`config.mk`:
```
export PLATFORM = ihp-sg13g2
export DESIGN_NAME = rv_imm_expand
export DESIGN_NICKNAME = d
export VERILOG_FILES = /design/src/rtl/rv_imm_pkg.sv /design/src/rtl/rv_skid_buf.sv /design/src/rtl/rv_imm_expand.sv
export SDC_FILE = /design/constraint.sdc
export NUM_CORES = 1
export LEC_CHECK = 0
export BUFFER_PORTS_ARGS = -buffer_cell sg13g2_buf_2
export CAP_MARGIN = 15
export CORE_UTILIZATION = 54
export DETAILED_ROUTE_END_ITERATION = 10
export PLACE_DENSITY = 0.78
export SKIP_LAST_GASP = 1
export SYNTH_ARGS = -nofsm -noshare
export SYNTH_HDL_FRONTEND = slang
export SYNTH_SLANG_ARGS = --single-unit
```
`constraint.sdc`:
```
create_clock -name clk_i -period 3.1 [get_ports clk_i]
set_input_delay 0.465 -clock clk_i [delete_from_list [all_inputs] [get_ports clk_i]]
set_output_delay 0.465 -clock clk_i [all_outputs]
set_load 0.005 [all_outputs]
```
`src/rtl/rv_imm_pkg.sv`:
```
// Opcode map, format codes and the combinational immediate decoder shared by
// the decode-stage immediate expander.
package rv_imm_pkg;

    localparam logic [6:0] OP_LOAD   = 7'b0000011;
    localparam logic [6:0] OP_IMM    = 7'b0010011;
    localparam logic [6:0] OP_IMM32  = 7'b0011011;
    localparam logic [6:0] OP_JALR   = 7'b1100111;
    localparam logic [6:0] OP_SYSTEM = 7'b1110011;
    localparam logic [6:0] OP_STORE  = 7'b0100011;
    localparam logic [6:0] OP_BRANCH = 7'b1100011;
    localparam logic [6:0] OP_LUI    = 7'b0110111;
    localparam logic [6:0] OP_AUIPC  = 7'b0010111;
    localparam logic [6:0] OP_JAL    = 7'b1101111;
    localparam logic [6:0] OP_OP     = 7'b0110011;
    localparam logic [6:0] OP_OP32   = 7'b0111011;

    typedef enum logic [2:0] {
        FMT_R = 3'd0,
        FMT_I = 3'd1,
        FMT_S = 3'd2,
        FMT_B = 3'd3,
        FMT_U = 3'd4,
        FMT_J = 3'd5
    } fmt_e;

    typedef struct packed {
        logic        illegal;
        fmt_e        fmt;
        logic [63:0] imm;
    } dec_t;

    // Immediate is always built at 64 bits; callers keep the low XLEN bits.
    function automatic dec_t decode_imm(input logic [31:0] instr, input int unsigned xlen);
        dec_t        d;
        logic [63:0] sx;
        logic [63:0] imm_i;
        logic        rv64;
        logic        is_shift;
        sx       = {64{instr[31]}};
        imm_i    = {sx[63:12], instr[31:20]};
        rv64     = (xlen == 64);
        is_shift = (instr[13:12] == 2'b01);
        d.illegal = 1'b0;
        d.fmt     = FMT_R;
        d.imm     = '0;
        case (instr[6:0])
            OP_LOAD, OP_JALR, OP_SYSTEM: begin
                d.fmt = FMT_I;
                d.imm = imm_i;
            end
            OP_IMM: begin
                d.fmt = FMT_I;
                if (is_shift) begin
                    d.imm = rv64 ? {58'd0, instr[25:20]} : {59'd0, instr[24:20]};
                end else begin
                    d.imm = imm_i;
                end
            end
            OP_IMM32: begin
                if (rv64) begin
                    d.fmt = FMT_I;
                    d.imm = is_shift ? {59'd0, instr[24:20]} : imm_i;
                end else begin
                    d.illegal = 1'b1;
                end
            end
            OP_STORE: begin
                d.fmt = FMT_S;
                d.imm = {sx[63:12], instr[31:25], instr[11:7]};
            end
            OP_BRANCH: begin
                d.fmt = FMT_B;
                d.imm = {sx[63:13], instr[31], instr[7], instr[30:25], instr[11:8], 1'b0};
            end
            OP_LUI, OP_AUIPC: begin
                d.fmt = FMT_U;
                d.imm = {sx[63:32], instr[31:12], 12'd0};
            end
            OP_JAL: begin
                d.fmt = FMT_J;
                d.imm = {sx[63:21], instr[31], instr[19:12], instr[20], instr[30:21], 1'b0};
            end
            OP_OP: d.fmt = FMT_R;
            OP_OP32: d.illegal = !rv64;
            default: d.illegal = 1'b1;
        endcase
        return d;
    endfunction

endpackage

```
`src/rtl/rv_skid_buf.sv`:
```
// Generic 2-entry valid/ready register slice: a main output register plus one
// skid entry, with registered in_ready and a synchronous flush.
module rv_skid_buf #(
    parameter int unsigned WIDTH = 8
) (
    input  logic             clk_i,
    input  logic             rst_n_i,
    input  logic             flush_i,
    input  logic             in_valid_i,
    output logic             in_ready_o,
    input  logic [WIDTH-1:0] in_data_i,
    output logic             out_valid_o,
    input  logic             out_ready_i,
    output logic [WIDTH-1:0] out_data_o
);

    logic             main_valid_q, main_valid_d;
    logic             skid_valid_q, skid_valid_d;
    logic             ready_q;
    logic [WIDTH-1:0] main_q, main_d;
    logic [WIDTH-1:0] skid_q, skid_d;
    logic             in_xfer;
    logic             main_free;

    assign in_xfer   = in_valid_i && ready_q;
    assign main_free = !main_valid_q || out_ready_i;

    // ready_q is low exactly while the skid holds data, so an accepted input
    // never collides with a skid drain.
    always_comb begin
        main_valid_d = main_valid_q;
        main_d       = main_q;
        skid_valid_d = skid_valid_q;
        skid_d       = skid_q;
        if (flush_i) begin
            main_valid_d = 1'b0;
            skid_valid_d = 1'b0;
        end else if (main_free) begin
            if (skid_valid_q) begin
                main_valid_d = 1'b1;
                main_d       = skid_q;
                skid_valid_d = 1'b0;
            end else begin
                main_valid_d = in_xfer;
                if (in_xfer) begin
                    main_d = in_data_i;
                end
            end
        end else if (in_xfer) begin
            skid_valid_d = 1'b1;
            skid_d       = in_data_i;
        end
    end

    always_ff @(posedge clk_i or negedge rst_n_i) begin
        if (!rst_n_i) begin
            main_valid_q <= 1'b0;
            skid_valid_q <= 1'b0;
            ready_q      <= 1'b1;
            main_q       <= '0;
            skid_q       <= '0;
        end else begin
            main_valid_q <= main_valid_d;
            skid_valid_q <= skid_valid_d;
            ready_q      <= !skid_valid_d;
            main_q       <= main_d;
            skid_q       <= skid_d;
        end
    end

    assign in_ready_o  = ready_q;
    assign out_valid_o = main_valid_q;
    assign out_data_o  = main_q;

endmodule

```
`src/rtl/rv_imm_expand.sv`:
```
// Decode-stage immediate expander: classify, sign-extend, optionally compute
// the PC-relative target, and register the result through a skid buffer.
module rv_imm_expand
    import rv_imm_pkg::*;
#(
    parameter int unsigned XLEN   = 64,
    parameter int unsigned TGT_EN = 1
) (
    input  logic            clk_i,
    input  logic            rst_n_i,
    input  logic            flush_i,
    input  logic            in_valid_i,
    output logic            in_ready_o,
    input  logic [31:0]     instr_i,
    input  logic [XLEN-1:0] pc_i,
    output logic            out_valid_o,
    input  logic            out_ready_i,
    output logic [XLEN-1:0] imm_o,
    output logic [2:0]      fmt_o,
    output logic [XLEN-1:0] target_o,
    output logic            illegal_o
);

    localparam int unsigned PW = 1 + 3 + 2 * XLEN;

    dec_t            dec;
    logic [XLEN-1:0] imm;
    logic [XLEN-1:0] target;
    logic [PW-1:0]   payload_in;
    logic [PW-1:0]   payload_out;

    assign dec = decode_imm(instr_i, XLEN);
    assign imm = dec.imm[XLEN-1:0];

    generate
        if (TGT_EN != 0) begin : g_tgt
            logic use_tgt;
            assign use_tgt = !dec.illegal &&
                             (dec.fmt == FMT_B || dec.fmt == FMT_J || instr_i[6:0] == OP_AUIPC);
            assign target  = use_tgt ? pc_i + imm : '0;
        end else begin : g_no_tgt
            assign target = '0;
        end
    endgenerate

    assign payload_in = {dec.illegal, dec.fmt, imm, target};

    rv_skid_buf #(
        .WIDTH(PW)
    ) u_skid (
        .clk_i      (clk_i),
        .rst_n_i    (rst_n_i),
        .flush_i    (flush_i),
        .in_valid_i (in_valid_i),
        .in_ready_o (in_ready_o),
        .in_data_i  (payload_in),
        .out_valid_o(out_valid_o),
        .out_ready_i(out_ready_i),
        .out_data_o (payload_out)
    );

    assign {illegal_o, fmt_o, imm_o, target_o} = payload_out;

endmodule

```
# After elaboration in Yosys (flattened, before gate mapping)
# Cells that the tools add are included.
[totals]
reg_bits = 267
in_bits = 101
output_inout_bits = 134
elab_cells = 52
[op_classes]
addsub = 1
n_eq_ne = 15
mux = 14
bitwise_logic = 2
n_reduce_logical = 15
[ops]
columns = ["op", "n"]
rows = [
  ["$pmux W64 S7", 1],
  ["$mux W132", 2],
  ["$mux W64", 3],
  ["$add A64 B64 Y64", 1],
  ["$eq A7 B6 Y1 const B", 4],
  ["$eq A7 B7 Y1 const B", 4],
  ["$eq A7 B5 Y1 const B", 3],
  ["$pmux W3 S5", 1],
  ["$reduce_or A12 Y1", 1],
  ["$eq A7 B2 Y1 const B", 1],
  ["$mux W1", 7],
  ["$reduce_and A3 Y1", 2],
  ["$reduce_or A5 Y1", 1],
  ["$reduce_bool A2 Y1", 2],
  ["$eq A3 B2 Y1 const B", 1],
  ["$eq A3 B3 Y1 const B", 1],
  ["$logic_or A1 B1 Y1", 3],
  ["$reduce_or A3 Y1", 1],
  ["$eq A2 B1 Y1 const B", 1],
  ["$logic_and A1 B1 Y1", 2],
  ["$logic_not A1 Y1", 2],
  ["$not A1 Y1", 2],
  ["$reduce_or A2 Y1", 1],
]

# Logic depth before layout (Yosys ltp)
# Gate-level depths: netlist of run 1.
[logic_depth]
word_depth = 10
depth_mapped = 24

# Hierarchy
# From an unflattened synthesis of run 1, not the netlist that was laid out.
[hier_totals]
hier_cells = 1753
hier_area_um2 = 31451.6
[by_module_without_submodules]
columns = ["mod", "instances", "cells_each", "area_per_inst_um2", "seq_area_each_um2"]
rows = [
  ["rv_skid_buf", 1, 718, 21422.6, 13080.0],
  ["rv_imm_expand", 1, 1035, 10028.9, 0.0],
]

# Least setup slack after synthesis of run 1
# No wires, ideal clock.
[synth_path]
path_kind = "input-to-reg"
from = "input instr_i[3]"
to = "register u_skid.skid_q[57]"
setup_time_ns = 0.122
arrival_ns = 2.866
path_slack_ns = 0.113
path_stages = 23
n_path_buf = 9
cell_sequence = "buf_16 -> or2_1 -> buf_4 -> nor2_2 -> buf_4 -> nor4_1 -> buf_4 -> nand3_1 -> and3_1 -> buf_1 -> a221oi_1 -> buf_4 -> nor4_2 -> a221oi_1 -> buf_4 -> a221oi_1 -> buf_4 -> a221oi_1 -> buf_2 -> a21o_1 -> mux2_1 -> or4_1 -> nand3_1"
[synth_between]
elab_chain_len = 8
[synth_rtl]
columns = ["element", "line", "source"]
rows = [
  ["from (decl)", "rv_imm_expand.sv:14", "input logic [31:0] instr_i,"],
  ["parallel branches: the longest is 7 deep, another holds $add A64 B64 Y64", "--", ""],
  ["$mux W64 *", "rv_imm_expand.sv:40", "assign target = use_tgt ? pc_i + imm : '0;"],
  ["to (signal assigned)", "rv_skid_buf.sv:67", "skid_q <= skid_d;"],
  ["to (decl)", "rv_skid_buf.sv:21", "logic [WIDTH-1:0] skid_q, skid_d;"],
]
# Every way passes the cells marked *.
# A chain may end at the register's enable or synchronous reset.

# Worst setup path in the final report of run 1
[layout_path]
from = "input instr_i[5]"
to = "register u_skid.main_q[58], in the netlist u_skid.out_data_o[58]"
[layout_between]
elab_chain_len = 10
[layout_rtl]
columns = ["element", "line", "source"]
rows = [
  ["parallel branches: the longest is 7 deep, another holds $add A64 B64 Y64", "--", ""],
  ["$mux W64 *", "rv_imm_expand.sv:40", ""],
  ["$mux W132 *", "rv_skid_buf.sv:45", "if (in_xfer) begin"],
  ["$mux W132 *", "rv_skid_buf.sv:39", "if (skid_valid_q) begin"],
  ["to (signal assigned)", "rv_skid_buf.sv:66", "main_q <= main_d;"],
  ["to (decl)", "rv_skid_buf.sv:20", "logic [WIDTH-1:0] main_q, main_d;"],
]
# Every way passes the cells marked *. The select of a mux whose other input is x is not followed.

==> results by group, run 1 <==
Worst setup path
  – Crit path capture: u_skid.out_data_o[58]
  – R2R Path End: u_skid.out_data_o[80]
  – Arrival time worst endpoint: 3.17 ns
  – Critical-path cell list: buf_2, buf_1, nand3b_1, nor2_2, buf_1, buf_1, nor4_1, o21ai_1, xor2_1, nand3_1, buf_1, nor4_1, a221oi_1, buf_2, a221oi_1, buf_4, buf_1, buf_1, a22oi_1, a221oi_1, or3_1, nand3_1, a22oi_1
  – Req. time, crit path: between 3 and 4 ns
  – Startpoint types: input pin
  – Slowest-stage cell, CP: a221oi_1
  – Worst path max stage delay: approximately 0.21 ns
  – Most frequent CP cell: buf_1
  – CP Max Fanout: 6
  – R2r worst-path depth: 9
  – Stages on worst setup path: 23
  – Reg-to-reg startpoint: u_skid.skid_valid_q
  – Crit path capture type: register
  – Crit path from: instr_i[5]
  – Critical path type: in -> reg
  – CP delay by family, top: buffers and inverters
  – Crit path buf inv count: 9
  – Reg2reg setup slack: 1.32 ns

Route
  – Metal4 routed WL: 4.47 mm
  – Drt wl/cell: 28.6 µm
  – Wire length on Metal2: between 30 and 40 mm
  – Metal3 WL post-DR: 34.2 mm
  – DRC: 0
  – Antenna-violating nets left: 0
  – Detailed Routing Iterations Pass 1: 5
  – First DRT Iteration DRCs: 1399
  – Vias/cell: 6.64
  – Via count: 16600
  – Drt total wl: 71.3 mm

Worst hold path
  – Hold/Removal Path Class: reg -> reg

Place
  – Dpl hpwl: 58.6 mm
  – Placed cell area: 30600 µm²
  – GP Congestion: 0.565
  – # port buffers: 234

Yosys
  – Post-synth top cells: 279 x o21ai_1, 269 x nand2_1, 239 x buf_1, 203 x dfrbpq_1, 167 x a21oi_1
  – Count of cell types in the netlist: 37
  – Post-synth top area share: 35.6%
  – Mapped Area: 27900 µm²
  – Post-synthesis mux area share: 2.27%
  – Simple-Gate Fraction of Synth Area: 26.2%
  – Post-synthesis compound-gate area fraction: between 20% and 30%
  – Register bit total from synthesis: roughly 200
  – Synth Flop Type: dfrbpq_1
  – Top-count cell post-synth: o21ai_1
  – Synth Instances: 2116
  – Avg Cell Area, Syn: 13.2 µm²
  – Syn Nets: 2217
  – Syn. warnings: 1
  – Synth top area cells: dfrbpq_1 36%, o21ai_1 9.1%, nand2_1 7.0%
  – Largest area contributor in the netlist: dfrbpq_1
  – Register area share after synthesis: 35.6%
  – Xor/xnor share of the synthesized area: under 10%
  – Largest family of logic cells by synthesized area: simple AND/OR/NAND/NOR gates

Clocking
  – Worst-path clk slew: approximately 0.03 ns
  – Skew-Pair Late Insertion Delay: 0.31 ns
  – Num CTS Buffers: 31
  – Max Root-Sink Buffers: 3
  – Hold-fix buffers, CTS: 0
  – CTS tree: done
  – CTS Root Cell: buf_8
  – CTS H-tree depth: 2
  – Clock sinks: around 200

Layout
  – Fill count: 2715
  – Diode count: 0
  – Fin nets: 2596
  – Fin util: 63.7%
  – Finished Cell Area: 32300 µm²
  – Synthesis-to-layout area growth: 15.5%
  – Share of layout cells above drive strength 1: 14.1%

Die
  – N_taps: 0
  – Die width: 262 µm
  – IO Pins: 235
  – Row count: 59
  – DIE AREA: 68800 µm²
  – Core ar.: slightly above 50000 µm²
  – Effective utilization at floorplan: a little under three fifths
  – Die H: 262 µm

STA
  – Max Slew Vio Count: 0
  – Post-route clock period utilization: 96.7%
  – Setup repair after global routing missed its margin: yes
  – Least-Margin Pin Slew: ~0.34 ns
  – Fin. Hold Viols: 0
  – Max-fanout violation count: 0
  – Max Clk Rate: between 0.3 and 0.4 GHz
  – Worst clock skew: 0.0162 ns
  – Setup TNS: 0 ns
  – Min cycle time layout: 3.00 ns
  – Final hold slack: between 0.2 and 0.3 ns
  – Final setup fails: 0
  – Slew headroom: 86.5%

Status
  – Status: complete, no violations

Power
  – Max rail drop VDD: approximately 0.0046 V
  – Leakage: 1.32 µW
  – Final Power: roughly 6700 µW
  – Pwr Density: 209 nW/µm²

Global routing
  – Vias in the first global route: 16000
  – First-pass GRT wire length: 108 mm
  – Initial antenna violation count: 0
  – GRT Resource Usage Total: 13.1%
  – Gr ovfl total: 0
  – Largest net degree at the start of global routing: 9

Job
  – MaxCap Viol Count: 0
==> area by class of cell <==
cell class / instances / area (µm²) / area share, %
repair buffers: 640 / 5260 / 16.3
flip-flops and latches: 203 / 9940 / 30.8
clock buffers: 34 / 1430 / 4.44
inverters: 92 / 503 / 1.56
multi-input cells: 1527 / 15100 / 46.9
==> placed cells by master, fill, tap and decap left out, types with 35 or more instances in the layout <==
| cell type | count |
|---|---|
| buf_1 | 357 |
| o21ai_1 | 279 |
| buf_2 | 271 |
| nand2_1 | 268 |
| dfrbpq_1 | 203 |
| a21oi_1 | 166 |
| nor2_1 | 125 |
| inv_1 | 91 |
| nand3_1 | 90 |
| xnor2_1 | 66 |
| nor3_1 | 55 |
| a22oi_1 | 52 |
| a21o_1 | 47 |
| a221oi_1 | 43 |
| and2_1 | 35 |
| mux2_1 | 35 |
==> cells by family (layout without fill, tap and decap cells) <==
| kind of cell | count (synthesis) | count (layout) |
|---|---|---|
| simple gates | 819 | 819 |
| compound gates | 592 | 592 |
| buf+inv | 386 | 766 |
| flops | 203 | 203 |
| xor+xnor | 81 | 81 |
| mux | 35 | 35 |
==> registers in the layout, indices dropped and copies added, names as in the netlist <==
name and count:
u_skid.skid_q 100, u_skid.out_data_o 100, u_skid.skid_valid_q 1, u_skid.in_ready_o 1, u_skid.out_valid_o 1
==> where the power goes <==
part / total (µW) / internal, µW / switching [µW]
combinational: 723 / 279 / 443
clock: 2260 / 1470 / 787
sequential: 3750 / 3710 / 42.7
==> how the worst min path moves through the flow <==
stage                               from                    to  slack [ns]  cells past startpoint
floorplan              u_skid.skid_q[25]     u_skid.skid_q[25]        0.26                      2
global placement       u_skid.skid_q[62]     u_skid.skid_q[62]        0.27                      2
detailed placement  u_skid.out_data_o[1]  u_skid.out_data_o[1]        0.28                      2
CTS                    u_skid.skid_q[31]     u_skid.skid_q[31]        0.28                      2
global route                     flush_i    u_skid.out_valid_o        0.28                      2
finish              u_skid.out_data_o[1]  u_skid.out_data_o[1]        0.28                      2
==> per-stage QoR <==
step	cells	setup WS [ns]
floorplan	2116	0.113
global placement	2446	-0.106
detailed placement	2446	-0.178
CTS	2480	0.148
global route	2496	-0.0738
finish	2496	0.103
==> worst register-to-register path: cells and delay by family, from the launching register on <==
family / cells / stage delay (ns)
AO/OA/AOI/OAI: 2 / 0.17
buffers and inverters: 6 / 1.24
flip-flops: 1 / 0.18
AND/OR/NAND/NOR: 1 / 0.07
==> repair_timing <==
item	4_1_cts	5_1_grt
endpoints found under the setup margin	0	54
gates resized for setup	0	20
setup buffers	0	16
==> per-layer routing <==
layer	share of wire, %	global-route usage, %	vias up
Metal1	-	-	8133
Metal2	45	29.8	7653
Metal3	48	22.5	758
Metal4	6.3	0.450	26
Metal5	0.54	0.186	-
(Power assumes the default switching activity.)
==> inputs of run 2 (changes only) <==
--- a/config.mk
+++ b/config.mk
@@ -9,6 +9,7 @@
 export CAP_MARGIN = 15
 export CORE_UTILIZATION = 54
 export DETAILED_ROUTE_END_ITERATION = 10
+export GPL_TIMING_DRIVEN = 0
 export PLACE_DENSITY = 0.78
 export SKIP_LAST_GASP = 1
 export SYNTH_ARGS = -nofsm -noshare
==> constraint.sdc (replaced) <==
create_clock -name clk_i -period 2.75 [get_ports clk_i]
set_input_delay 0.4125 -clock clk_i [delete_from_list [all_inputs] [get_ports clk_i]]
set_output_delay 0.4125 -clock clk_i [all_outputs]
set_load 0.005 [all_outputs]
==> run 2 against run 1 <==
The run now ends with negative setup slack unresolved. Critical path depth grew 5. Global-route usage grew 3.0 points. Clock skew down 0.0069 ns. Total power is 15% higher. Flip-flop and latch count is the same. Sequential share of layout area shrank 2.4 points. Critical endpoint is now u_skid.out_data_o[23]. Largest cell class unchanged. Largest power group unchanged.
==> results by group, run 2 (synthesis results as in run 1) <==
Die
  – IO Pins: about 240
  – Die width: 262 µm
  – Core ar.: 50600 µm²
  – DIE AREA: ~69000 µm²
  – N_taps: 0
  – Die H: 262 µm
  – Effective utilization at floorplan: 55.1%
  – Row count: around 60

Global routing
  – Gr ovfl total: 0
  – Largest net degree at the start of global routing: 9
  – First-pass GRT wire length: 129 mm
  – Vias in the first global route: 17500
  – Initial antenna violation count: 0
  – GRT Resource Usage Total: 16.1%

STA
  – Final setup fails: ~110
  – Post-route clock period utilization: 122%
  – Final worst-path setup slack: -0.593 ns
  – Least-Margin Pin Slew: 0.379 ns
  – Setup repair after global routing missed its margin: yes
  – Max-fanout violation count: 0
  – Final hold slack: 0.281 ns
  – Slew headroom: a little over four fifths
  – Worst clock skew: 0.00929 ns
  – Max Slew Vio Count: 0
  – Min cycle time layout: 3.34 ns
  – Max Clk Rate: 0.299 GHz
  – Fin. Hold Viols: 0

Layout
  – Area occupied by registers: 9940 µm²
  – Commonest non-fill, non-tap cell in the layout: buf_1
  – Fill count: 2418
  – Synthesis-to-layout area growth: 25.5%
  – Diode count: 0
  – Multi-input combinational cell area: 15400 µm²
  – Commonest cells after routing, fill and taps aside: 512 x buf_1, 279 x o21ai_1, 245 x nand2_1, 229 x buf_2, 203 x dfrbpq_1
  – Share of layout cells above drive strength 1: between 10% and 20%
  – Fin util: just under 70%
  – Fin nets: 2775

Place
  – Dpl hpwl: 66.5 mm
  – GP Congestion: 0.554
  – # port buffers: between 150 and 200
  – Setup WS pre-CTS: -1.50 ns

Route
  – DRC: 0
  – Drt total wl: 87.7 mm
  – Detailed Routing Iterations Pass 1: 5
  – Via count: approximately 19000
  – First DRT Iteration DRCs: 2219
  – Vias/cell: 6.94
  – Antenna-violating nets left: 0
  – Drt wl/cell: 32.8 µm

Clocking
  – CTS Root Cell: buf_8
  – Num CTS Buffers: 31
  – Worst-path clk slew: 0.03 ns
  – CTS tree: done
  – Clock sinks: 203
  – CTS H-tree depth: 2
  – Max Root-Sink Buffers: 3
  – Skew-Pair Late Insertion Delay: 0.30 ns
  – Hold-fix buffers, CTS: 0

Worst hold path
  – Hold/Removal Path Class: reg -> reg

Power
  – Final Power: 7760 µW
  – Leakage: around 1.2 µW
  – Max rail drop VDD: 0.00621 V
  – Pwr Density: 222 nW/µm²

Worst setup path
  – Slowest-stage cell, CP: a221oi_1
  – Worst path max stage delay: 0.24 ns
  – CP delay by family, top: buffers and inverters
  – Crit path buf inv count: 14
  – Critical path type: in -> reg
  – Startpoint types: input pin
  – Crit path capture type: register
  – Arrival time worst endpoint: 3.52 ns
  – CP Max Fanout: 4
  – Req. time, crit path: between 2 and 3 ns

Status
  – Status: finished with violations
  – Violated checks: negative setup slack

Job
  – MaxCap Viol Count: 0
[run 2: tightest hold or removal path: stages (launching register included)]
cell	delay, ns
dfrbpq_1	0.17
nand2_1	0.04
o21ai_1	0.04
[run 2: final timing paths]
kind                                          start  slack (ns)               endpoint  cells after the start
worst min register to register    u_skid.skid_q[49]        0.28      u_skid.skid_q[49]                      2
worst min-delay path              u_skid.skid_q[49]        0.28      u_skid.skid_q[49]                      2
min in group asynchronous                   rst_n_i        0.51      u_skid.skid_q[57]                      2
max in group asynchronous                   rst_n_i        1.26  u_skid.out_data_o[30]                      5
worst max-delay path                     instr_i[3]       -0.59  u_skid.out_data_o[23]                     28
worst max register to register  u_skid.skid_valid_q        0.69  u_skid.out_data_o[24]                     10
[run 2: cell type report]
cell class	instances	share of cell area [%]
Timing Repair Buffer	537	14.6
Clock buffer	34	4.09
Inverter	92	1.44
Buffer	282	7.39
Multi-Input combinational cell	1527	44.1
Sequential cell	203	28.4
[run 2: per-layer routing]
| layer | routed length, µm | GRT usage, % | up-vias |
|---|---|---|---|
| Metal5 | 517 | 0.105 | - |
| Metal4 | 10900 | 2.56 | 56 |
| Metal3 | 39100 | 25.6 | 1473 |
| Metal2 | 37200 | 37.6 | 8532 |
| Metal1 | - | - | 8514 |
[run 2: metrics by stage]
step	std cells	setup TNS, ns	area, µm²
6_report	2675	-41.95	35000
5_1_grt	2675	-52.33	35000
4_1_cts	2643	-24.24	34400
3_5_place_dp	2451	-105.71	30800
3_3_place_gp	2278	-112.36	29600
2_1_floorplan	2116	-1.52	28100
[run 2: report_power, final]
part	switching, µW	total [µW]	internal (µW)
combinational	590	987	397
sequential	50.9	4230	4180
clock	889	2540	1660
[run 2: what timing repair did]
action	CTS	global route
pin swaps	134	109
gates resized for setup	148	74
gates cloned	0	0
setup buffers	166	68
endpoints found under the setup margin	109	116
==> inputs of run 3 (changes only) <==
--- a/config.mk
+++ b/config.mk
@@ -5,12 +5,13 @@
 export SDC_FILE = /design/constraint.sdc
 export NUM_CORES = 1
 export LEC_CHECK = 0
+export ABC_AREA = 1
 export BUFFER_PORTS_ARGS = -buffer_cell sg13g2_buf_2
 export CAP_MARGIN = 15
-export CORE_UTILIZATION = 54
+export CORE_UTILIZATION = 52
 export DETAILED_ROUTE_END_ITERATION = 10
 export GPL_TIMING_DRIVEN = 0
-export PLACE_DENSITY = 0.78
+export PLACE_DENSITY = 0.77
 export SKIP_LAST_GASP = 1
 export SYNTH_ARGS = -nofsm -noshare
 export SYNTH_HDL_FRONTEND = slang
==> run 3 against run 2 <==
The flow still finishes with violations (negative setup slack). Fmax shrank 12%. First-iteration DRC count shrank 42%. Register-to-register slack lost 0.21 ns. Final cell count shrank 11%. Synthesized area shrank 17%. Combinational power grew 16%. Worst setup slack lost 0.44 ns. Wire length shrank 15%. Sequential power grew 14%. Core utilization shrank 0.53 points. Total power grew 10%. Largest cell class unchanged.
==> results by group, run 3 <==
Worst hold path
  – Hold path depth: 2
  – Worst Hold End: u_skid.out_data_o[57]
  – Hold/Removal Path Class: reg -> reg
  – Hold Path Origin: u_skid.out_data_o[57]

Yosys
  – Avg Cell Area, Syn: 13.0 µm²
  – Largest area contributor in the netlist: dfrbpq_1
  – Syn Nets: 1879
  – Top-count cell post-synth: a21oi_1
  – Synth top area cells: dfrbpq_1 43%, a21oi_1 12%, nor2_1 7.8%
  – Syn. warnings: 1
  – Mapped Area: 23100 µm²
  – Count of cell types in the netlist: 32
  – Register area share after synthesis: 43.1%
  – Post-synth top cells: 311 x a21oi_1, 256 x inv_1, 247 x nor2_1, 203 x dfrbpq_1, 167 x o21ai_1
  – Register bit total from synthesis: 203
  – Post-synth top area share: roughly 43%
  – Synth Instances: roughly 1800
  – Synth Flop Type: dfrbpq_1

Place
  – Dpl hpwl: 53.6 mm
  – # port buffers: 233
  – Placed cell area: about 26000 µm²
  – GP Congestion: 0.553
  – Setup WS pre-CTS: -1.46 ns

Layout
  – Fin nets: around 2500
  – Commonest non-fill, non-tap cell in the layout: buf_1
  – Synthesis-to-layout area growth: 29.9%
  – Fill count: 2136
  – Share of layout cells above drive strength 1: about a quarter
  – Finished Cell Area: 30000 µm²
  – Commonest cells after routing, fill and taps aside: 385 x buf_1, 277 x buf_2, 250 x inv_1, 249 x a21oi_1, 237 x nor2_1
  – Diode count: 0

Global routing
  – Vias in the first global route: 15400
  – Largest net degree at the start of global routing: 9
  – Gr ovfl total: 0
  – First-pass GRT wire length: ~110 mm
  – GRT Resource Usage Total: between 15 and 20%
  – Initial antenna violation count: 0

Die
  – Effective utilization at floorplan: 52.8%
  – IO Pins: 235
  – N_taps: 0
  – Die H: 246 µm
  – Core ar.: 43700 µm²
  – Die width: 246 µm
  – DIE AREA: slightly above 60000 µm²
  – Row count: 55

Worst setup path
  – Slowest-stage cell, CP: nor3_2
  – R2r worst-path depth: 12
  – Crit path from: instr_i[1]
  – Crit path buf inv count: 6
  – Worst path max stage delay: 0.15 ns
  – R2R Path End: u_skid.out_data_o[51]
  – Critical path type: in -> reg
  – Reg2reg setup slack: around 0.48 ns
  – Most frequent CP cell: nand2_2
  – Req. time, crit path: approximately 2.9 ns
  – Crit path capture type: register
  – Arrival time worst endpoint: 3.95 ns
  – Startpoint types: input pin
  – CP Max Fanout: 5
  – CP delay by family, top: simple AND/OR/NAND/NOR gates
  – Reg-to-reg startpoint: u_skid.skid_valid_q

Clocking
  – CTS Root Cell: buf_8
  – CTS H-tree depth: 2
  – Num CTS Buffers: 31
  – Skew-Pair Late Insertion Delay: 0.31 ns
  – CTS tree: done
  – Hold-fix buffers, CTS: 0
  – Max Root-Sink Buffers: 3
  – Worst-path clk slew: 0.03 ns
  – Clock sinks: 203

Route
  – DRC: 0
  – Via count: 15300
  – Drt total wl: between 70 and 80 mm
  – Vias/cell: 6.45
  – First DRT Iteration DRCs: 1285
  – Antenna-violating nets left: 0
  – Drt wl/cell: 31.4 µm
  – Detailed Routing Iterations Pass 1: 5

STA
  – Slew headroom: 83.6%
  – Max Clk Rate: approximately 0.26 GHz
  – Max-fanout violation count: 0
  – Max Slew Vio Count: 0
  – Post-route clock period utilization: 138%
  – Final setup fails: 87
  – Least-Margin Pin Slew: 0.410 ns
  – Min cycle time layout: 3.79 ns
  – Fin. Hold Viols: 0
  – Final worst-path setup slack: -1.04 ns
  – Setup repair after global routing missed its margin: yes
  – Worst clock skew: 0.0130 ns

Power
  – Max rail drop VDD: 0.00674 V
  – Leakage: 1.07 µW
  – Pwr Density: about 280 nW/µm²

Status
  – Violated checks: negative setup slack
  – Status: finished with violations

Job
  – MaxCap Viol Count: 0
==> run 3: power breakdown <==
part	internal, µW	switching, µW
logic	463	680
registers	4640	183
clock network	1660	921
total	6760	1780
==> run 3: worst max path at each step <==
stage                            end  slack, ns  cells after the start
2_1_floorplan  u_skid.out_data_o[56]      -0.48                     49
4_1_cts         u_skid.out_data_o[5]      -0.64                     47
3_5_place_dp   u_skid.out_data_o[63]      -1.46                     29
3_3_place_gp   u_skid.out_data_o[60]      -1.12                     47
6_report       u_skid.out_data_o[50]      -1.04                     49
5_1_grt            u_skid.skid_q[56]      -1.23                     49
==> run 3: logic make-up (layout without fill, tap and decap cells) <==
logic type,count (synthesis),in the layout,synth area share (%)
and+or+nand+nor,603,603,21.4
AOI/OAI and AO/OA,557,557,23.0
buffers and inverters,376,976,10.0
DFF,203,203,43.1
xor gates and xnor gates,34,34,2.14
muxes,5,5,0.393
==> run 3: per-layer routing <==
| layer | routed length (µm) | global-route usage (%) |
|---|---|---|
| Metal2 | 33900 | 39.4 |
| Metal3 | 31000 | 23.5 |
| Metal4 | 9410 | 4.40 |
| Metal5 | 467 | 0.228 |
==> run 3: timing repair <==
item                       CTS  global route
setup endpoints to repair   77           117
setup buffers              385            81
pin swaps                   22            43
gates cloned                 0             0
resized for setup           53           156
==> run 3: worst min-delay path: stages (launching register included) <==
cell,delay [ns]
dfrbpq_1,0.17
nand2_1,0.04
nand2_1,0.04
==> run 3: final cells by class <==
type	count	area [µm²]	share of cell area [%]
multi-input cells	1199	11400	38.1
flip-flops and latches	203	9940	33.1
repair buffers	567	4870	16.2
inverters	261	1460	4.85
clock buffers	34	1430	4.78
plain buffers	114	880	2.93
==> run 3: metrics by stage <==
step / TNS [ns] / hold slack [ns] / power, µW / utilization, % / instances
floorplan: -16.85 / 0.269 / 5340 / - / 1778
global placement: -132.08 / 0.280 / 5780 / 57.7 / 2011
detailed placement: -71.11 / 0.283 / 5850 / 59.7 / 2131
CTS: -37.66 / 0.291 / 8430 / 69.9 / 2546
global route: -74.48 / 0.300 / 8780 / 68.7 / 2378
finish: -58.68 / 0.292 / 8550 / 68.7 / 2378
